The PDK used here is ASAP7 with modified .lib files: the timing, capacitance and power values were changed, while the .lef, .gds and wire RC files are unchanged. All results below are for the modified .lib, and differ from what the original PDK gives.

File: src/rtl/mul_share_arb.sv
// Shares one pipelined unsigned multiplier among NREQ requesters.
// A round-robin arbiter issues operands under a credit rule; a shift register
// carries each requester ID through the multiplier latency; products are
// collected in a result FIFO and returned on a valid/ready response port.
module mul_share_arb #(
  parameter int SIZE       = 4,
  parameter int NREQ       = 4,
  parameter int LAT        = 2,
  parameter int FIFO_DEPTH = 4
) (
  input  logic                       clk,
  input  logic                       rst_n,
  input  logic [NREQ-1:0]            req_valid,
  input  logic [NREQ*SIZE-1:0]       req_a,
  input  logic [NREQ*SIZE-1:0]       req_b,
  output logic [NREQ-1:0]            req_ready,
  output logic [SIZE-1:0]            mul_a,
  output logic [SIZE-1:0]            mul_b,
  input  logic [2*SIZE-1:0]          mul_out,
  output logic                       rsp_valid,
  input  logic                       rsp_ready,
  output logic [$clog2(NREQ)-1:0]    rsp_id,
  output logic [2*SIZE-1:0]          rsp_data,
  output logic                       idle
);

  localparam int IDW = $clog2(NREQ);
  localparam int AW  = (FIFO_DEPTH > 1) ? $clog2(FIFO_DEPTH) : 1;
  localparam int CW  = $clog2(FIFO_DEPTH + LAT + 1);
  localparam int EW  = IDW + 2*SIZE;
  localparam int unsigned NR = NREQ;
  localparam logic [CW-1:0] DEPTH_C   = CW'(FIFO_DEPTH);
  localparam logic [AW-1:0] LAST_SLOT = AW'(FIFO_DEPTH - 1);

  logic [IDW-1:0]     ptr;
  logic [LAT-1:0]     sr_vld;
  logic [LAT*IDW-1:0] sr_id;
  logic [EW-1:0]      fifo_mem [FIFO_DEPTH];
  logic [EW-1:0]      fifo_head;
  logic [AW-1:0]      wr_ptr;
  logic [AW-1:0]      rd_ptr;
  logic [CW-1:0]      fifo_cnt;
  logic [CW-1:0]      inflight_cnt;
  logic               can_issue;
  logic               gnt_found;
  logic [IDW-1:0]     gnt_id;
  logic [IDW-1:0]     idx;
  logic               issue;
  logic               wr_en;
  logic               rd_en;

  // Credit: operations in flight plus results waiting must fit in the FIFO.
  always_comb begin
    inflight_cnt = CW'($countones(sr_vld));
    can_issue    = (inflight_cnt + fifo_cnt) < DEPTH_C;
  end

  // Round-robin scan starting one past the last granted requester.
  always_comb begin
    gnt_found = 1'b0;
    gnt_id    = '0;
    idx       = '0;
    for (int unsigned k = 1; k <= NR; k++) begin
      idx = IDW'((32'(ptr) + k) % NR);
      if (!gnt_found && req_valid[idx]) begin
        gnt_found = 1'b1;
        gnt_id    = idx;
      end
    end
    issue = rst_n && gnt_found && can_issue;
  end

  // Ready to the granted requester and its operands to the multiplier; zeros otherwise.
  always_comb begin
    req_ready = '0;
    mul_a     = '0;
    mul_b     = '0;
    for (int unsigned i = 0; i < NR; i++) begin
      if (issue && gnt_id == IDW'(i)) begin
        req_ready[i] = 1'b1;
        mul_a        = req_a[i*SIZE +: SIZE];
        mul_b        = req_b[i*SIZE +: SIZE];
      end
    end
  end

  // Round-robin pointer follows the last grant.
  always_ff @(posedge clk or negedge rst_n) begin
    if (!rst_n) begin
      ptr <= IDW'(NREQ - 1);
    end else if (issue) begin
      ptr <= gnt_id;
    end
  end

  // Valid/ID shift register mirroring the multiplier pipeline; packed so the
  // shift is a truncating concatenation and works for any LAT >= 1.
  always_ff @(posedge clk or negedge rst_n) begin
    if (!rst_n) begin
      sr_vld <= '0;
      sr_id  <= '0;
    end else begin
      sr_vld <= LAT'({sr_vld, issue});
      sr_id  <= (LAT*IDW)'({sr_id, (issue ? gnt_id : IDW'(0))});
    end
  end

  assign wr_en = sr_vld[LAT-1];
  assign rd_en = rsp_valid && rsp_ready;

  // Result FIFO storage; contents are meaningless unless counted.
  always_ff @(posedge clk) begin
    if (wr_en) begin
      fifo_mem[wr_ptr] <= {sr_id[LAT*IDW-1 -: IDW], mul_out};
    end
  end

  // FIFO pointers and occupancy.
  always_ff @(posedge clk or negedge rst_n) begin
    if (!rst_n) begin
      wr_ptr   <= '0;
      rd_ptr   <= '0;
      fifo_cnt <= '0;
    end else begin
      if (wr_en) wr_ptr <= (wr_ptr == LAST_SLOT) ? '0 : wr_ptr + 1'b1;
      if (rd_en) rd_ptr <= (rd_ptr == LAST_SLOT) ? '0 : rd_ptr + 1'b1;
      fifo_cnt <= fifo_cnt + CW'(wr_en) - CW'(rd_en);
    end
  end

  // Response port shows the FIFO head, zeroed when empty.
  always_comb begin
    fifo_head = fifo_mem[rd_ptr];
    rsp_valid = (fifo_cnt != '0);
    rsp_id    = rsp_valid ? fifo_head[2*SIZE +: IDW] : '0;
    rsp_data  = rsp_valid ? fifo_head[2*SIZE-1:0]   : '0;
    idle      = (inflight_cnt == '0) && (fifo_cnt == '0);
  end

  // The credit rule must keep the FIFO from ever being written while full.
  assert property (@(posedge clk) disable iff (!rst_n) wr_en |-> (fifo_cnt != DEPTH_C));

endmodule

File: config.mk
export PLATFORM = asap7
export DESIGN_NAME = mul_share_arb
export DESIGN_NICKNAME = d
export VERILOG_FILES = /design/src/rtl/mul_share_arb.sv
export SDC_FILE = /design/constraint.sdc
export NUM_CORES = 1
export LEC_CHECK = 0
export BUFFER_PORTS_ARGS = -buffer_cell BUFx3_ASAP7_75t_R
export CORE_MARGIN = 1
export CORE_UTILIZATION = 25
export CORNER = TC
export CTS_CLUSTER_DIAMETER = 25
export DETAILED_ROUTE_END_ITERATION = 7
export PLACE_DENSITY_LB_ADDON = 0.15
export SETUP_SLACK_MARGIN = 40.0
export SLEW_MARGIN = 10
export SYNTH_ARGS = -nofsm -noshare
export SYNTH_HDL_FRONTEND = slang
export SYNTH_SLANG_ARGS = --single-unit
export TC_NLDM_LIB_FILES = /design/modified/asap7sc7p5t_AO_RVT_TT_nldm_211120.lib /design/modified/asap7sc7p5t_INVBUF_RVT_TT_nldm_220122.lib /design/modified/asap7sc7p5t_OA_RVT_TT_nldm_211120.lib /design/modified/asap7sc7p5t_SIMPLE_RVT_TT_nldm_211120.lib /design/modified/asap7sc7p5t_SEQ_RVT_TT_nldm_220123.lib
File: constraint.sdc
# times in ps, capacitances in fF
create_clock -name clk -period 650 [get_ports clk]
set_clock_uncertainty 10 [all_clocks]
set_input_delay 97.5 -clock clk [delete_from_list [all_inputs] [get_ports clk]]
set_output_delay 97.5 -clock clk [all_outputs]
set_load 5 [all_outputs]
File: asap7_excerpts/config.mk
# Excerpt of asap7/config.mk
# The design's config.mk overrides what is set with ?=.
export DONT_USE_CELLS          = *x1p*_ASAP7* *xp*_ASAP7*
export DONT_USE_CELLS          += SDF* ICG*
export IO_PLACER_H             ?= M4
export IO_PLACER_V             ?= M5
export MIN_ROUTING_LAYER       ?= M2
export MIN_CLK_ROUTING_LAYER   ?= M4
export MAX_ROUTING_LAYER       ?= M7
File: asap7_excerpts/tech.lef
# Excerpt of asap7/lef/asap7_tech_1x_201209.lef
LAYER M1
  TYPE ROUTING ;
  DIRECTION VERTICAL ;
  PITCH 0.036 ;
  WIDTH 0.018 ;
END M1
LAYER M2
  TYPE ROUTING ;
  DIRECTION HORIZONTAL ;
  WIDTH 0.018 ;
  PITCH 0.045 0.036 ;
END M2
LAYER M3
  TYPE ROUTING ;
  DIRECTION VERTICAL ;
  PITCH 0.036 ;
  WIDTH 0.018 ;
END M3
LAYER M4
  TYPE ROUTING ;
  DIRECTION HORIZONTAL ;
  PITCH 0.048 ;
  WIDTH 0.024 ;
END M4
LAYER M5
  TYPE ROUTING ;
  DIRECTION VERTICAL ;
  PITCH 0.048 ;
  WIDTH 0.024 ;
END M5
LAYER M6
  TYPE ROUTING ;
  DIRECTION HORIZONTAL ;
  PITCH 0.064 ;
  WIDTH 0.032 ;
END M6
LAYER M7
  TYPE ROUTING ;
  DIRECTION VERTICAL ;
  PITCH 0.064 ;
  WIDTH 0.032 ;
  TYPE ROUTING ;
  DIRECTION VERTICAL ;
END M7
# Excerpt of asap7/lef/asap7sc7p5t_28_R_1x_220121a.lef
SITE asap7sc7p5t
  CLASS CORE ;
  SIZE 0.054 BY 0.270 ;
END asap7sc7p5t
File: asap7_excerpts/setRC.tcl
# Excerpt of asap7/setRC.tcl
# kohm/um and fF/um, for estimates until the routed wires are extracted.
set_layer_rc -layer M2 -resistance 4.62311E-02 -capacitance 1.84542E-01
set_layer_rc -layer M3 -resistance 3.63251E-02 -capacitance 1.53955E-01
set_layer_rc -layer M4 -resistance 2.03083E-02 -capacitance 1.89434E-01
set_layer_rc -layer M5 -resistance 1.93005E-02 -capacitance 1.71593E-01
set_layer_rc -layer M6 -resistance 1.18619E-02 -capacitance 1.76146E-01
set_layer_rc -layer M7 -resistance 1.25311E-02 -capacitance 1.47030E-01
set_wire_rc -signal -resistance 3.23151E-02 -capacitance 1.73323E-01
set_wire_rc -clock -resistance 5.13971E-02 -capacitance 1.44549E-01
File: asap7_excerpts/modified/cells.lib
/* modified .lib: these are not the original PDK's values */
/* Excerpt of the modified library that the flow read. It holds, for a selection of cell families,
   the type with the most total area after synthesis of the first run. Some cells of the worst setup
   path after synthesis of the first run are included. Delay tables are given for some arcs of that
   path, cut to the rows and columns near its slews and loads. Of an arc's conditions, only those
   that set its delay on the path are kept. Further tables are examples, with their first few index
   points only. All files have the units and conditions of the first. Other cells, attributes and
   tables are omitted. */
/* /design/modified/asap7sc7p5t_AO_RVT_TT_nldm_211120.lib (modified) */
library (asap7sc7p5t_AO_RVT_TT_nldm_211120) {
  delay_model : table_lookup;
  capacitive_load_unit (1,ff);
  leakage_power_unit : "1pW";
  time_unit : "1ps";
  voltage_unit : "1V";
  nom_voltage : 0.7;
  lu_table_template (delay_template_7x7_x1) {
    variable_1 : input_net_transition;
    variable_2 : total_output_net_capacitance;
  }
  cell (AO21x1_ASAP7_75t_R) {
    area : 0.08748;
    leakage_power () {
      value : 144.386;
    }
    pin (Y) {
      direction : output;
      function : "(A1 * A2) + (B)";
      max_capacitance : 46.08;
      timing () {
        related_pin : "B";
        timing_sense : positive_unate;
        timing_type : combinational;
        when : "(!A1 * A2)";
        cell_fall (delay_template_7x7_x1) {
          index_1 ("5, 10, 20");
          index_2 ("0.72, 1.44, 2.88, 5.76");
          values ( \
            "22.6829, 26.0087, 31.7494, 42.2919", \
            "24.0437, 27.3698, 33.107, 43.6557", \
            "26.833, 30.137, 35.8837, 46.4402" \
          );
        }
      }
    }
    pin (A1) {
      direction : input;
      capacitance : 0.639429;
      rise_capacitance : 0.639429;
      fall_capacitance : 0.629601;
    }
    pin (A2) {
      direction : input;
      capacitance : 0.655523;
      rise_capacitance : 0.655523;
      fall_capacitance : 0.655051;
    }
    pin (B) {
      direction : input;
      capacitance : 0.656348;
      rise_capacitance : 0.649186;
      fall_capacitance : 0.656348;
    }
  }
  cell (AO21x2_ASAP7_75t_R) {
    area : 0.10206;
    pin (Y) {
      direction : output;
      function : "(A1 * A2) + (B)";
      max_capacitance : 92.16;
      timing () {
        related_pin : "B";
        timing_sense : positive_unate;
        timing_type : combinational;
        when : "(!A1 * A2)";
        cell_fall (delay_template_7x7_x1) {
          index_1 ("10, 20");
          index_2 ("2.88, 5.76");
          values ( \
            "32.8225, 39.0926", \
            "35.639, 41.9118" \
          );
        }
      }
    }
    pin (A1) {
      direction : input;
      capacitance : 0.63979;
      rise_capacitance : 0.63979;
      fall_capacitance : 0.631081;
    }
    pin (A2) {
      direction : input;
      capacitance : 0.65757;
      rise_capacitance : 0.65757;
      fall_capacitance : 0.657108;
    }
    pin (B) {
      direction : input;
      capacitance : 0.658313;
      rise_capacitance : 0.649987;
      fall_capacitance : 0.658313;
    }
  }
  cell (AO221x1_ASAP7_75t_R) {
    area : 0.1458;
    pin (Y) {
      direction : output;
      function : "(A1 * A2) + (B1 * B2) + (C)";
      max_capacitance : 46.08;
      timing () {
        related_pin : "B1";
        timing_sense : positive_unate;
        timing_type : combinational;
        when : "(A1 * !A2 * B2 * !C)";
        cell_fall (delay_template_7x7_x1) {
          index_1 ("10, 20");
          index_2 ("0.72, 1.44");
          values ( \
            "30.6714, 34.5752", \
            "33.5757, 37.4752" \
          );
        }
      }
    }
    pin (A1) {
      direction : input;
      capacitance : 0.542696;
      rise_capacitance : 0.534659;
      fall_capacitance : 0.542696;
    }
    pin (A2) {
      direction : input;
      capacitance : 0.503247;
      rise_capacitance : 0.500701;
      fall_capacitance : 0.503247;
    }
    pin (B1) {
      direction : input;
      capacitance : 0.595511;
      rise_capacitance : 0.595292;
      fall_capacitance : 0.595511;
    }
    pin (B2) {
      direction : input;
      capacitance : 0.557697;
      rise_capacitance : 0.557697;
      fall_capacitance : 0.551316;
    }
    pin (C) {
      direction : input;
      capacitance : 0.553907;
      rise_capacitance : 0.54654;
      fall_capacitance : 0.553907;
    }
  }
}
/* /design/modified/asap7sc7p5t_INVBUF_RVT_TT_nldm_220122.lib (modified) */
library (asap7sc7p5t_INVBUF_RVT_TT_nldm_211120) {
  lu_table_template (delay_template_7x7_x1) {
    variable_1 : input_net_transition;
    variable_2 : total_output_net_capacitance;
  }
  cell (BUFx2_ASAP7_75t_R) {
    area : 0.0729;
    leakage_power () {
      value : 115.962;
    }
    pin (Y) {
      direction : output;
      function : "A";
      max_capacitance : 92.16;
    }
    pin (A) {
      direction : input;
      capacitance : 0.496879;
      rise_capacitance : 0.496879;
      fall_capacitance : 0.496834;
    }
  }
  cell (BUFx4f_ASAP7_75t_R) {
    area : 0.11664;
    pin (Y) {
      direction : output;
      function : "A";
      max_capacitance : 184.32;
      timing () {
        related_pin : "A";
        timing_sense : positive_unate;
        timing_type : combinational;
        cell_fall (delay_template_7x7_x1) {
          index_1 ("5, 10, 20");
          index_2 ("2.88, 5.76, 11.52");
          values ( \
            "10.8861, 12.7642, 15.9873", \
            "12.0083, 13.8254, 17.0622", \
            "14.2234, 16.0833, 19.3121" \
          );
        }
      }
    }
    pin (A) {
      direction : input;
      capacitance : 0.933897;
      rise_capacitance : 0.933897;
      fall_capacitance : 0.933488;
    }
  }
  cell (INVx1_ASAP7_75t_R) {
    area : 0.04374;
    leakage_power () {
      value : 64.4601;
    }
    pin (Y) {
      direction : output;
      function : "!A";
      max_capacitance : 46.08;
      timing () {
        related_pin : "A";
        timing_sense : negative_unate;
        timing_type : combinational;
        cell_rise (delay_template_7x7_x1) {
          index_1 ("5, 10, 20");
          index_2 ("0.72, 1.44");
          values ( \
            "4.14429, 5.90475", \
            "5.21962, 6.96954", \
            "6.95592, 9.16116" \
          );
        }
      }
    }
    pin (A) {
      direction : input;
      capacitance : 0.60133;
      rise_capacitance : 0.60133;
      fall_capacitance : 0.601058;
    }
  }
}
/* /design/modified/asap7sc7p5t_OA_RVT_TT_nldm_211120.lib (modified) */
library (asap7sc7p5t_OA_RVT_TT_nldm_211120) {
  lu_table_template (delay_template_7x7_x1) {
    variable_1 : input_net_transition;
    variable_2 : total_output_net_capacitance;
  }
  power_lut_template (power_template_7x7_x1) {
    variable_1 : input_transition_time;
    variable_2 : total_output_net_capacitance;
  }
  cell (OA21x2_ASAP7_75t_R) {
    area : 0.10206;
    leakage_power () {
      value : 149.37;
    }
    pin (Y) {
      direction : output;
      function : "(A1 * B) + (A2 * B)";
      max_capacitance : 92.16;
      timing () {
        related_pin : "A1";
        timing_sense : positive_unate;
        timing_type : combinational;
        cell_rise (delay_template_7x7_x1) {
          index_1 ("5, 10");
          index_2 ("1.44, 2.88");
          values ( \
            "16.1969, 19.0288", \
            "17.3647, 20.1947" \
          );
        }
      }
      internal_power () {
        related_pin : "B";
        when : "(!A1 * A2)";
        rise_power (power_template_7x7_x1) {
          index_1 ("5, 10, 20");
          index_2 ("1.44, 2.88, 5.76");
          values ( \
            "0.128724, 0.134944, 0.141256", \
            "0.12598, 0.132013, 0.138485", \
            "0.122879, 0.125671, 0.132701" \
          );
        }
      }
    }
    pin (A1) {
      direction : input;
      capacitance : 0.693355;
      rise_capacitance : 0.683931;
      fall_capacitance : 0.693355;
    }
    pin (A2) {
      direction : input;
      capacitance : 0.731114;
      rise_capacitance : 0.729905;
      fall_capacitance : 0.731114;
    }
    pin (B) {
      direction : input;
      capacitance : 0.715817;
      rise_capacitance : 0.715817;
      fall_capacitance : 0.706389;
    }
  }
}
/* /design/modified/asap7sc7p5t_SIMPLE_RVT_TT_nldm_211120.lib (modified) */
library (asap7sc7p5t_SIMPLE_RVT_TT_nldm_211120) {
  lu_table_template (delay_template_7x7_x1) {
    variable_1 : input_net_transition;
    variable_2 : total_output_net_capacitance;
  }
  power_lut_template (power_template_7x7_x1) {
    variable_1 : input_transition_time;
    variable_2 : total_output_net_capacitance;
  }
  cell (AND2x2_ASAP7_75t_R) {
    area : 0.08748;
    leakage_power () {
      value : 112.34;
    }
    pin (Y) {
      direction : output;
      function : "(A * B)";
      max_capacitance : 92.16;
      timing () {
        related_pin : "B";
        timing_sense : positive_unate;
        timing_type : combinational;
        cell_fall (delay_template_7x7_x1) {
          index_1 ("5, 10");
          index_2 ("1.44, 2.88");
          values ( \
            "18.0572, 20.997", \
            "19.663, 22.619" \
          );
        }
      }
    }
    pin (A) {
      direction : input;
      capacitance : 0.647657;
      rise_capacitance : 0.647657;
      fall_capacitance : 0.629938;
    }
    pin (B) {
      direction : input;
      capacitance : 0.705271;
      rise_capacitance : 0.704874;
      fall_capacitance : 0.705271;
    }
  }
  cell (FAx1_ASAP7_75t_R) {
    area : 0.20412;
    leakage_power () {
      value : 227.042;
    }
    pin (CON) {
      direction : output;
      function : "(!A * !B) + (!A * !CI) + (!B * !CI)";
      max_capacitance : 46.08;
      timing () {
        related_pin : "A";
        timing_sense : negative_unate;
        timing_type : combinational;
        cell_rise (delay_template_7x7_x1) {
          index_1 ("5, 10");
          index_2 ("0.72, 1.44");
          values ( \
            "21.3722, 27.6417", \
            "23.1525, 29.4818" \
          );
        }
      }
    }
    pin (SN) {
      direction : output;
      function : "(A * B * !CI) + (A * !B * CI) + (!A * B * CI) + (!A * !B * !CI)";
      max_capacitance : 46.08;
    }
    pin (A) {
      direction : input;
      capacitance : 2.55774;
      rise_capacitance : 2.55261;
      fall_capacitance : 2.55774;
    }
    pin (B) {
      direction : input;
      capacitance : 2.79539;
      rise_capacitance : 2.7942;
      fall_capacitance : 2.79539;
    }
    pin (CI) {
      direction : input;
      capacitance : 2.09224;
      rise_capacitance : 2.08922;
      fall_capacitance : 2.09224;
    }
  }
  cell (NAND2x1_ASAP7_75t_R) {
    area : 0.08748;
    leakage_power () {
      value : 86.6737;
    }
    pin (Y) {
      direction : output;
      function : "(!A) + (!B)";
      max_capacitance : 46.08;
      timing () {
        related_pin : "A";
        timing_sense : negative_unate;
        timing_type : combinational;
        cell_rise (delay_template_7x7_x1) {
          index_1 ("5, 10");
          index_2 ("0.72, 1.44, 2.88");
          values ( \
            "6.22626, 8.00478, 11.4737", \
            "7.2555, 9.0924, 12.5497" \
          );
        }
      }
      internal_power () {
        related_pin : "B";
        rise_power (power_template_7x7_x1) {
          index_1 ("5, 10");
          index_2 ("0.72, 1.44, 2.88");
          values ( \
            "0.131849, 0.137093, 0.141341", \
            "0.126662, 0.130771, 0.135524" \
          );
        }
      }
    }
    pin (A) {
      direction : input;
      capacitance : 0.970379;
      rise_capacitance : 0.970379;
      fall_capacitance : 0.934892;
    }
    pin (B) {
      direction : input;
      capacitance : 0.970524;
      rise_capacitance : 0.969066;
      fall_capacitance : 0.970524;
    }
  }
  cell (NOR2x1_ASAP7_75t_R) {
    area : 0.08748;
    leakage_power () {
      value : 73.8565;
    }
    pin (Y) {
      direction : output;
      function : "(!A * !B)";
      max_capacitance : 46.08;
      timing () {
        related_pin : "A";
        timing_sense : negative_unate;
        timing_type : combinational;
        cell_rise (delay_template_7x7_x1) {
          index_1 ("5, 10");
          index_2 ("0.72, 1.44");
          values ( \
            "7.97669, 10.388", \
            "9.26898, 11.6994" \
          );
        }
      }
    }
    pin (A) {
      direction : input;
      capacitance : 0.921251;
      rise_capacitance : 0.886644;
      fall_capacitance : 0.921251;
    }
    pin (B) {
      direction : input;
      capacitance : 0.935806;
      rise_capacitance : 0.935806;
      fall_capacitance : 0.933533;
    }
  }
  cell (OR3x1_ASAP7_75t_R) {
    area : 0.08748;
    leakage_power () {
      value : 100.762;
    }
    pin (Y) {
      direction : output;
      function : "(A) + (B) + (C)";
      max_capacitance : 46.08;
      timing () {
        related_pin : "A";
        timing_sense : positive_unate;
        timing_type : combinational;
        cell_rise (delay_template_7x7_x1) {
          index_1 ("5, 10");
          index_2 ("0.72, 1.44");
          values ( \
            "10.6438, 13.092", \
            "11.9843, 14.4279" \
          );
        }
      }
    }
    pin (A) {
      direction : input;
      capacitance : 0.727556;
      rise_capacitance : 0.727556;
      fall_capacitance : 0.724977;
    }
    pin (B) {
      direction : input;
      capacitance : 0.680266;
      rise_capacitance : 0.666344;
      fall_capacitance : 0.680266;
    }
    pin (C) {
      direction : input;
      capacitance : 0.680618;
      rise_capacitance : 0.665397;
      fall_capacitance : 0.680618;
    }
  }
  cell (TIEHIx1_ASAP7_75t_R) {
    area : 0.04374;
    leakage_power () {
      value : 1.01713;
    }
    pin (H) {
      direction : output;
      function : "1";
    }
  }
  cell (XNOR2x2_ASAP7_75t_R) {
    area : 0.16038;
    leakage_power () {
      value : 177.403;
    }
    pin (Y) {
      direction : output;
      function : "(A * B) + (!A * !B)";
      max_capacitance : 92.16;
      timing () {
        related_pin : "A";
        timing_sense : positive_unate;
        timing_type : combinational;
        when : "B";
        cell_rise (delay_template_7x7_x1) {
          index_1 ("5, 10, 20");
          index_2 ("1.44, 2.88");
          values ( \
            "14.0768, 16.4524", \
            "14.819, 17.1943", \
            "16.2641, 18.6316" \
          );
        }
      }
    }
    pin (A) {
      direction : input;
      capacitance : 1.35199;
      rise_capacitance : 1.34607;
      fall_capacitance : 1.35199;
    }
    pin (B) {
      direction : input;
      capacitance : 1.30708;
      rise_capacitance : 1.30708;
      fall_capacitance : 1.16172;
    }
  }
}
/* /design/modified/asap7sc7p5t_SEQ_RVT_TT_nldm_220123.lib (modified) */
library (asap7sc7p5t_SEQ_RVT_TT_nldm_220123) {
  lu_table_template (delay_template_7x7) {
    variable_1 : input_net_transition;
    variable_2 : total_output_net_capacitance;
  }
  power_lut_template (passive_power_template_7x1) {
    variable_1 : input_transition_time;
  }
  cell (DFFHQNx1_ASAP7_75t_R) {
    area : 0.2916;
    leakage_power () {
      value : 222.845;
    }
    pin (QN) {
      direction : output;
      function : "IQN";
      max_capacitance : 46.08;
      timing () {
        related_pin : "CLK";
        timing_sense : non_unate;
        timing_type : rising_edge;
        cell_rise (delay_template_7x7) {
          index_1 ("5, 10, 20");
          index_2 ("0.72, 1.44, 2.88");
          values ( \
            "27.1936, 30.0199, 34.623", \
            "28.1946, 31.024, 35.6281", \
            "30.0844, 32.9147, 37.5182" \
          );
        }
      }
    }
    pin (CLK) {
      direction : input;
      capacitance : 0.555441;
      rise_capacitance : 0.555126;
      fall_capacitance : 0.555441;
      internal_power () {
        when : "(!D * !QN)";
        fall_power (passive_power_template_7x1) {
          index_1 ("5, 10, 20");
          values ( \
            "0.344302, 0.342243, 0.338704" \
          );
        }
      }
    }
    pin (D) {
      direction : input;
      capacitance : 0.653822;
      rise_capacitance : 0.653822;
      fall_capacitance : 0.650176;
    }
    ff (IQN,IQNN) {
      clocked_on : "CLK";
      next_state : "!D";
    }
  }
}
(results with the modified .lib)
The excerpt's cells in the synthesized netlist of the first run:

Cells by type
* DFFHQNx1: number 40, area 11.664 µm²
* NAND2x1: number 40, area 3.499 µm²
* OA21x2: number 30, area 3.062 µm²
* AO21x1: number 33, area 2.887 µm²
* AND2x2: number 26, area 2.274 µm²
* NOR2x1: number 20, area 1.750 µm²
* INVx1: number 37, area 1.618 µm²
* BUFx2: number 20, area 1.458 µm²
* AO21x2: number 9, area 0.919 µm²
* XNOR2x2: number 3, area 0.481 µm²
* OR3x1: number 5, area 0.437 µm²
* FAx1: number 1, area 0.204 µm²
* AO221x1: number 1, area 0.146 µm²
* BUFx4f: number 1, area 0.117 µm²
* TIEHIx1: number 1, area 0.044 µm²
* other types (19): number 71, area 12.422 µm²
* all cells: number 338, area 42.982 µm²

Cell delays on the worst setup path before layout of the first run:

No wires, ideal clock.

* kind: input port to output port
* arrival at the input port: 97.5 ps

Arcs
* AND2x2: timing arc B -> Y, edge in and out fall -> fall, input transition 0.0 ps, load 0.66 fF, arc delay 14.9 ps
* AO21x1: timing arc B -> Y, edge in and out fall -> fall, input transition 7.4 ps, load 1.61 fF, arc delay 27.3 ps
* AO221x1: timing arc B1 -> Y, edge in and out fall -> fall, input transition 17.0 ps, load 0.93 fF, arc delay 33.9 ps
* BUFx4f: timing arc A -> Y, edge in and out fall -> fall, input transition 14.9 ps, load 7.69 fF, arc delay 16.0 ps
* AND2x4: timing arc B -> Y, edge in and out fall -> fall, input transition 10.9 ps, load 4.46 fF, arc delay 20.8 ps
* AO32x1: timing arc A2 -> Y, edge in and out fall -> fall, input transition 11.7 ps, load 0.66 fF, arc delay 32.1 ps
* AO21x2: timing arc B -> Y, edge in and out fall -> fall, input transition 12.6 ps, load 5.00 fF, arc delay 38.2 ps

* arrival time: 280.7 ps
* data required time: 542.5 ps
* setup slack: 261.8 ps

(results with the modified .lib)
==> results.json, run 1 <==
{
  "via_per_inst": 6.040,
  "postRouteAntennaNets": 0,
  "fillers": 839,
  "areaGrowthSynthToFinish_pct": 20.42,
  "crit_arrival_ps": 370,
  "critPathMaxStageDelay_ps": 83,
  "synth.avg_cell_area_um2": 0.1272,
  "start_util_pct": 25.38,
  "max_freq_mhz": 2095,
  "setup_viol_count_final": 0,
  "grt_max_degree": 42,
  "synth-simple-area-share_pct": 22.56,
  "die_w_um": 15.11,
  "overflow": 0,
  "postCtsSetupBuffers": 0,
  "rrSetupSlack_ps": 396,
  "dp_slack_ps": 175.0,
  "cts.path.max_buffers": 2,
  "critPathLaunch": "req_valid[2]",
  "ys_seq_elements": 55,
  "irDropWorstVdd_mv": 1.447,
  "layout.area.seq_um2": 17.35,
  "timing.rr.start": "fifo_cnt[1]",
  "dp_cells": 496,
  "power.total_w": 0.0005278,
  "place_hpwl_um": 641.3,
  "synthXorXnorAreaFrac_pct": 1.866,
  "routed_wl_um": 900,
  "critPathSlowestCell": "AOI221x1",
  "nets": 455,
  "port_buffers": 70,
  "worstSetupPathType": "in -> out",
  "hold_class": "reg -> reg",
  "yosysSeqAreaShare_pct": 40.37,
  "cp_common_cell": "BUFx3",
  "status": "completed",
  "die_area_um2": 228.4,
  "place.gp.congestion": 0.5301,
  "async_flop_share_pct": 27.27,
  "ys_warn_count": 1,
  "cap_viol_max_count": 0,
  "crit_required_ps": 543,
  "hold_depth": 1,
  "yosys.area.top_type_share_pct": 27.14,
  "path_cells": "BUFx3, INVx1, AO22x1, AOI221x1, AND2x6, AO32x1, AO21x2, BUFx3",
  "synthTopCellsByCount": "DFFHQNx1, NAND2x1, INVx1",
  "stdcell_count": 504,
  "cts_hold_buf": 0,
  "clk_pin_slew_worst_paths_ps": 20,
  "cts_tree": "built",
  "grt_pass1_wl_um": 1432,
  "fin_crit_sh_pct": 73.44,
  "crit_path_end_kind": "output port",
  "post-synth-top-area-cell": "DFFHQNx1",
  "netlist_instances": 338,
  "synth_compound_area_share_pct": 25.98,
  "rows": 48,
  "reg2reg_to": "fifo_cnt[2]",
  "drive_above_1_share_pct": 43.14,
  "fin_crit_ps": 477.4,
  "hp-start": "sr_id[0]",
  "coreArea_um2": 169.4,
  "numCtsBuffers": 5,
  "start_kind": "primary input",
  "synthFlopType": "DFFHQNx1",
  "diodes": 0,
  "reg2regPathDepth": 6,
  "drtIter0Drc": 34,
  "crit_buf_inv": 3,
  "final_area_um2": 51.76,
  "drc": 0,
  "cts_resized": 0,
  "synth_comb_area_leader": "compound AO/OA/AOI/OAI gates",
  "io_pins": 71,
  "clkLatencyLatePin_ps": 38,
  "yosys.cell_types.count": 34,
  "min_to": "sr_id[2]",
  "rsz0062_at_grt": "false",
  "num_vias": 3044,
  "track_usage_pct": 4.974,
  "powerDensity_nw_per_um2": 10200,
  "timing.setup.tns_ps": 0,
  "finalMaxSlewViolations": 0,
  "critPathMaxFanout": 12,
  "die_y_um": 15.11,
  "clock_sinks": 55,
  "multiInputGateArea_um2": 22.00,
  "avgRoutedWirePerCell_um": 1.786,
  "cts_max_level": 2,
  "fin_ws_ps": 172.6,
  "worst_pin_slew_ps": 216.3,
  "leakage_nw": 38.67,
  "grt_pass1_vias": 2948,
  "clock-root-buffer": "BUFx4",
  "hold_viol_final": 0,
  "synthTopCellsByArea": "DFFHQNx1, DFFASRHQNx1, NAND2x1",
  "syn-cell-area_um2": 42.98,
  "crit_family": "compound AO/OA/AOI/OAI gates",
  "dpl_cell_area_um2": 50.74,
  "synthAdderAreaFrac_pct": 0.7802,
  "relSlewSlack_pct": 32.42,
  "dr.pass1.iters": 3
}
-- per-stage QoR --
step	util, %	hold WS [ps]
after floorplan	-	16.07
after detailed placement	29.96	16.49
after global placement	29.96	16.30
after CTS	30.56	15.77
final	30.56	15.90
after global routing	30.56	16.59
-- power by group --
group	switching [W]	total [W]	internal, W
Clock	0.0000378	0.0000517	0.0000139
Sequential	0.0000568	0.000167	0.000110
Combinational	0.000171	0.000309	0.000138
-- kinds of logic (layout without fill, tap and decap cells) --
| logic type | after synthesis | in the layout |
|---|---|---|
| buffers and inverters | 61 | 117 |
| AND/OR/NAND/NOR | 107 | 107 |
| XOR/XNOR | 5 | 5 |
| flip-flops | 55 | 55 |
| adder cells (fa/ha/maj) | 2 | 2 |
| other | 1 | 15 |
| AO/OA/AOI/OAI | 107 | 107 |
-- cells in the final DEF (no fill, tap or decap), types with 2 or more instances in the layout --
cell type,n
BUFx4,5
AND3x1,8
AND2x2,26
INVx5,2
OA211x2,21
INVx1,37
OR2x2,2
OR3x1,5
OA21x2,30
BUFx3,72
NOR2x1,20
AOI221x1,2
AO21x2,9
XNOR2x2,3
AO21x1,33
DFFHQNx1,40
AO32x1,8
TIEHIx1,15
DFFASRHQNx1,15
NAND2x1,40
XOR2x2,2
-- layout make-up --
class                           count  area share [%]
Tie cell                           15           1.268
Inverter                           38           3.324
Tap cell                           96           5.408
Timing Repair Buffer               71           12.00
Sequential cell                    55           33.52
Clock inverter                      2          0.8169
Multi-Input combinational cell    221           42.51
Clock buffer                        6           1.155
-- per-layer routing --
| metal | track usage [%] | up-vias | wire length (um) |
|---|---|---|---|
| M3 | 8.698 | 118 | 388 |
| M1 | - | 1244 | - |
| M7 | 0 | - | 0 |
| M2 | 11.00 | 1627 | 378 |
| M4 | 1.923 | 55 | 60 |
| M5 | 2.976 | 0 | 73 |
| M6 | 0 | 0 | 0 |
-- state kept, by name (all words and copies together) (netlist names) --
signal	cells
ptr	2
sr_id	4
sr_vld	2
rd_ptr	2
wr_ptr	2
fifo_cnt	3
fifo_mem	40
-- worst max-delay path by stage --
stage | slack (ps) | end | cells past startpoint
after CTS | 175 | mul_a[2] | 8
after global routing | 165 | mul_b[1] | 8
after detailed placement | 175 | mul_a[2] | 8
after floorplan | 262 | mul_a[0] | 7
final | 173 | mul_a[2] | 8
after global placement | 177 | mul_a[1] | 8
No activity file was read; power rests on OpenSTA's default activity.
==> run 2: changes to the inputs <==
ABC_AREA = 1   (was unset)
clock period = 430 ps   (was 650 ps; I/O delays follow)
(results with the modified .lib)
==> run 2 against run 1 <==
Final area rose by 17%. Non-clock buffer count up 1. Final cell count up 15%. Area after synthesis increased by 21%. Hold slack worse by 2.7 ps. Critical path type is now reg -> out. Critical endpoint is now mul_a[1].
==> results.json, run 2 <==
{
  "fin_crit_sh_pct": 82.44,
  "largest_reg_flops": 40,
  "clock_sinks": 55,
  "reg.largest.list": "fifo_mem x40, sr_id x4, fifo_cnt x3",
  "fillers": 961,
  "crit_required_ps": 356,
  "ys_seq_elements": 55,
  "postRouteAntennaNets": 0,
  "coreArea_um2": 205.5,
  "wl_m2_um": 425,
  "io_pins": 71,
  "rsz0062_at_grt": "false",
  "setup_viol_count_final": 0,
  "grt_pass1_vias": 3222,
  "syn-cell-area_um2": 51.86,
  "clk_pin_slew_worst_paths_ps": 21,
  "wl_m4_um": 72,
  "clock-root-buffer": "BUFx4",
  "start_kind": "flip-flop",
  "drc": 0,
  "nets": 519,
  "port_buffers": 70,
  "rrSetupSlack_ps": 166,
  "ys_warn_count": 1,
  "num_vias": 3315,
  "cts_resized": 0,
  "hold_class": "reg -> reg",
  "drive_above_1_share_pct": 35.59,
  "die_area_um2": 269.0,
  "rows": 53,
  "cts_max_level": 2,
  "netlist_instances": 401,
  "synthFlopType": "DFFHQNx1",
  "synth.avg_cell_area_um2": 0.1293,
  "fin_util_pct": 29.49,
  "place.gp.congestion": 0.5493,
  "synthTopCellsByCount": "NAND2x1, AO21x1, INVx1",
  "cts_hold_buf": 0,
  "die_w_um": 16.40,
  "crit_path_end_kind": "output port",
  "yosys.area.top_type_share_pct": 22.49,
  "synthTopCellsByArea": "DFFHQNx1, NAND2x1, NAND3x1",
  "postCtsSetupBuffers": 0,
  "overflow": 0,
  "avgRoutedWirePerCell_um": 1.685,
  "final_area_um2": 60.62,
  "top_register": "fifo_mem",
  "place_hpwl_um": 701.3,
  "worstSetupPathType": "reg -> out",
  "finalMaxSlewViolations": 0,
  "cap_viol_max_count": 0,
  "grt_pass1_wl_um": 1576,
  "yosysSeqAreaShare_pct": 33.46,
  "post-synth-top-area-cell": "DFFHQNx1",
  "yosysMostFrequentCell": "NAND2x1",
  "areaGrowthSynthToFinish_pct": 16.90,
  "status": "completed",
  "drtIter0Drc": 46,
  "layout.area.seq_um2": 17.35,
  "dr_wl_m3_um": 442,
  "routed_wl_um": 974,
  "timing.setup.tns_ps": 0,
  "max_freq_mhz": 2821,
  "hold_viol_final": 0,
  "dpl_cell_area_um2": 59.40,
  "final_cell_mix": "NAND2x1, BUFx3, AO21x1",
  "multiInputGateArea_um2": 28.93,
  "grt_max_degree": 23,
  "fin_crit_ps": 354.5,
  "start_util_pct": 25.23,
  "worst_pin_slew_ps": 157.6,
  "cts.path.max_buffers": 2,
  "track_usage_pct": 4.610,
  "relSlewSlack_pct": 50.76,
  "die_y_um": 16.40,
  "diodes": 0,
  "numCtsBuffers": 5,
  "dr.pass1.iters": 2,
  "yosys.cell_types.count": 26,
  "cts_tree": "built",
  "mostFrequentLayoutCell": "NAND2x1",
  "clkLatencyLatePin_ps": 38,
  "via_per_inst": 5.735,
  "async_flop_share_pct": 27.27,
  "critPathMaxFanout": 18,
  "crit_arrival_ps": 280
}
==> run 2: cell types whose count changed after synthesis, sizes merged, moves of 3 or more <==
cell,previous run,this run
NAND2,40,102
OAI21,1,4
OA21,30,41
AO32,8,0
INV,38,59
AND2,28,0
AND3,8,0
NAND3,1,41
OA211,21,0
AO21,42,51
XOR2,2,7
NOR2,20,9
==> run 2: path summary, 6_finish.rpt <==
kind / startpoint / endpoint / cells after the start
setup reg to reg: fifo_cnt[1] / fifo_cnt[1] / 8
setup / recovery: ptr[0] / mul_a[1] / 14
hold reg to reg: sr_id[1] / sr_id[3] / 1
max in group asynchronous: rst_n / ptr[1] / 1
min in group asynchronous: rst_n / fifo_cnt[2] / 1
hold / removal: sr_id[1] / sr_id[3] / 1
==> run 2: cells by family after synthesis <==
logic type	count (synthesis)	share of synthesized area [%]
other	1	0.08434
buffers and inverters	82	10.68
adders and majority gates	1	0.3936
xor gates and xnor gates	9	2.783
and+or+nand+nor	157	35.03
AOI/OAI and AO/OA	96	17.57
DFF	55	33.46
==> run 2: stage by stage <==
stage | instances | hold WS [ps] | setup slack [ps]
6_report | 578 | 13.19 | 75.51
5_1_grt | 578 | 13.46 | 60.94
4_1_cts | 578 | 13.15 | 75.40
3_5_place_dp | 570 | 16.28 | 119.5
3_3_place_gp | 570 | 16.20 | 123.0
2_1_floorplan | 415 | 16.07 | 163.3
==> run 2: worst max-delay path: stages, from the launching register on <==
cell and delay [ps]:
DFFASRHQNx1 73, INVx11 12, NAND2x1 9, NAND3x1 8
NAND2x1 15, INVx2 9, NOR2x1 11, NAND3x1 7
NAND3x1 9, INVx2 24, NAND3x1 20, NAND2x1 6
INVx1 7, NAND2x2 5, BUFx3 13
==> run 2: per-layer routing <==
metal,up-vias,track usage (%),share of wire (%)
M7,-,0,0
M6,0,0,0
M5,0,1.517,3.4
M4,28,1.787,7.4
M3,133,8.816,45
M2,1773,10.46,44
M1,1381,-,-
==> run 2: area by class of cell <==
cell class                      count  share of cell area (%)
Clock buffer                        8                   2.020
Inverter                           59                   5.075
Multi-Input combinational cell    263                   47.72
Tap cell                          106                   5.099
Timing Repair Buffer               72                   10.39
Sequential cell                    55                   28.62
Tie cell                           15                   1.082
Power of run 2 is left out: the tool's default activity adds up to more than one toggle a clock period on the data nets, which glitch-free logic cannot reach.
==> run 3: changes to the inputs <==
clock period = 320 ps   (was 430 ps; I/O delays follow)
(results with the modified .lib)
==> run 3 against run 2 <==
Clock-buffer cell count is 3 lower. Worst setup slack worse by 48 ps. Die area stayed put. Final area is 5.7% higher. Utilization is 1.7 points higher. Highest routed layer unchanged.
==> results.json, run 3 (synthesized netlist as in run 2, its figures left out) <==
{
  "num_vias": 3449,
  "die_y_um": 16.40,
  "path_cells": "BUFx6f, XNOR2x2, NAND2x2, NAND2x2, INVx4, NAND2x2, NAND3x2, NAND2x1, NAND2x2, INVx6, NAND3x1, NAND2x1, INVx1, NAND2x2, BUFx3",
  "critPathSlowestCell": "DFFASRHQNx1",
  "grt_pass1_wl_um": 1656,
  "start_util_pct": 25.23,
  "top_register": "fifo_mem",
  "critPathMaxFanout": 8,
  "die_area_um2": 269.0,
  "grt_pass1_vias": 3327,
  "routed_wl_um": 1032,
  "postRouteAntennaNets": 0,
  "worstSetupEndpoint": "mul_b[0]",
  "fin_crit_ps": 292.0,
  "reg2regPathDepth": 8,
  "via_per_inst": 5.691,
  "worstSetupPathType": "reg -> out",
  "drtIter0Drc": 58,
  "critPathLaunch": "ptr[0]",
  "clkLatencyLatePin_ps": 38,
  "status": "completed",
  "finalMaxSlewViolations": 0,
  "largest_reg_flops": 40,
  "drive_above_1_share_pct": 40.80,
  "cts_max_level": 2,
  "mostFrequentLayoutCell": "BUFx3",
  "rows": 53,
  "crit_path_end_kind": "output port",
  "timing.setup.tns_ps": 0,
  "rsz0062_at_grt": "true",
  "critPathMaxStageDelay_ps": 38,
  "max_freq_mhz": 3425,
  "reg2reg_to": "fifo_cnt[1]",
  "hold_viol_final": 0,
  "drc": 0,
  "die_w_um": 16.40,
  "cap_viol_max_count": 0,
  "grt_max_degree": 21,
  "diodes": 0,
  "track_usage_pct": 4.887,
  "crit_required_ps": 262,
  "areaGrowthSynthToFinish_pct": 23.59,
  "avgRoutedWirePerCell_um": 1.703,
  "dr.pass1.iters": 2,
  "start_kind": "flip-flop",
  "place.gp.congestion": 0.5401,
  "final_cell_mix": "BUFx3, NAND2x1, AO21x1",
  "wl_m2_um": 426,
  "cts.path.max_buffers": 2,
  "cp_common_cell": "NAND2x2",
  "wl_m4_um": 89,
  "numCtsBuffers": 5,
  "coreArea_um2": 205.5,
  "timing.rr.start": "fifo_cnt[1]",
  "port_buffers": 70,
  "crit_arrival_ps": 234,
  "clk_pin_slew_worst_paths_ps": 22,
  "nets": 547,
  "reg.largest.list": "fifo_mem x40, sr_id x4, fifo_cnt x3",
  "relSlewSlack_pct": 49.74,
  "overflow": 0,
  "clock_sinks": 55,
  "place_hpwl_um": 698.2,
  "rrSetupSlack_ps": 88,
  "cts_tree": "built",
  "clock-root-buffer": "BUFx4",
  "setup_viol_count_final": 0,
  "hold_class": "in -> async",
  "io_pins": 71,
  "dr_wl_m3_um": 480,
  "fin_crit_sh_pct": 91.25,
  "worst_pin_slew_ps": 160.8
}
==> run 3: layout make-up <==
cell class              instances  area, um2
flip-flops and latches         55      17.35
clock inverters                 3     0.3353
multi-input cells             263      29.42
well taps                     106      3.091
inverters                      59      3.178
repair buffers                 96      9.171
fillers                       970      141.5
clock buffers                   5     0.5103
repair inverters                4     0.3791
tie cells                      15     0.6561
==> run 3: metrics by stage <==
stage	hold WS, ps	instances	instance area, um2	setup slack, ps	utilization, %
6_report	10.07	606	64.09	27.99	31.18
5_1_grt	8.413	606	64.09	16.31	31.18
3_5_place_dp	16.35	573	59.66	49.42	29.03
4_1_cts	0.09294	605	63.89	25.95	31.08
3_3_place_gp	16.28	573	59.66	52.31	29.03
2_1_floorplan	16.07	415	52.47	77.46	-
==> run 3: worst min-delay path by stage <==
stage | cells after the start | end | slack, ps | start
detailed placement | 1 | sr_id[2] | 16 | sr_id[0]
floorplan | 1 | sr_id[2] | 16 | sr_id[0]
finish | 2 | wr_ptr[1] | 10 | rst_n
global route | 2 | rd_ptr[0] | 8 | rst_n
global placement | 1 | sr_id[2] | 16 | sr_id[0]
CTS | 1 | rd_ptr[0] | 0.09 | rst_n
==> run 3: worst max-delay path, delay by kind of cell (launching register included) <==
kind	cells	cell delay, ps
and+or+nand+nor	9	73
buffers and inverters	5	52
DFF	1	38
xor gates and xnor gates	1	25
==> run 3: metal layers <==
metal	track usage, %	share of wire (%)	vias up
M3	9.268	47	127
M6	0	0	0
M7	0	0	-
M2	10.85	41	1851
M1	-	-	1436
M5	1.639	3.4	0
M4	2.230	8.6	35
==> run 3: what timing repair did <==
action,CTS,global route
setup endpoints to repair,22,12
hold buffers,0,1
resized for setup,34,3
setup buffers,19,0
endpoints found under the hold margin,0,3
gates cloned,5,0
pin swaps,23,5
Power of run 3 is left out for the same reason.
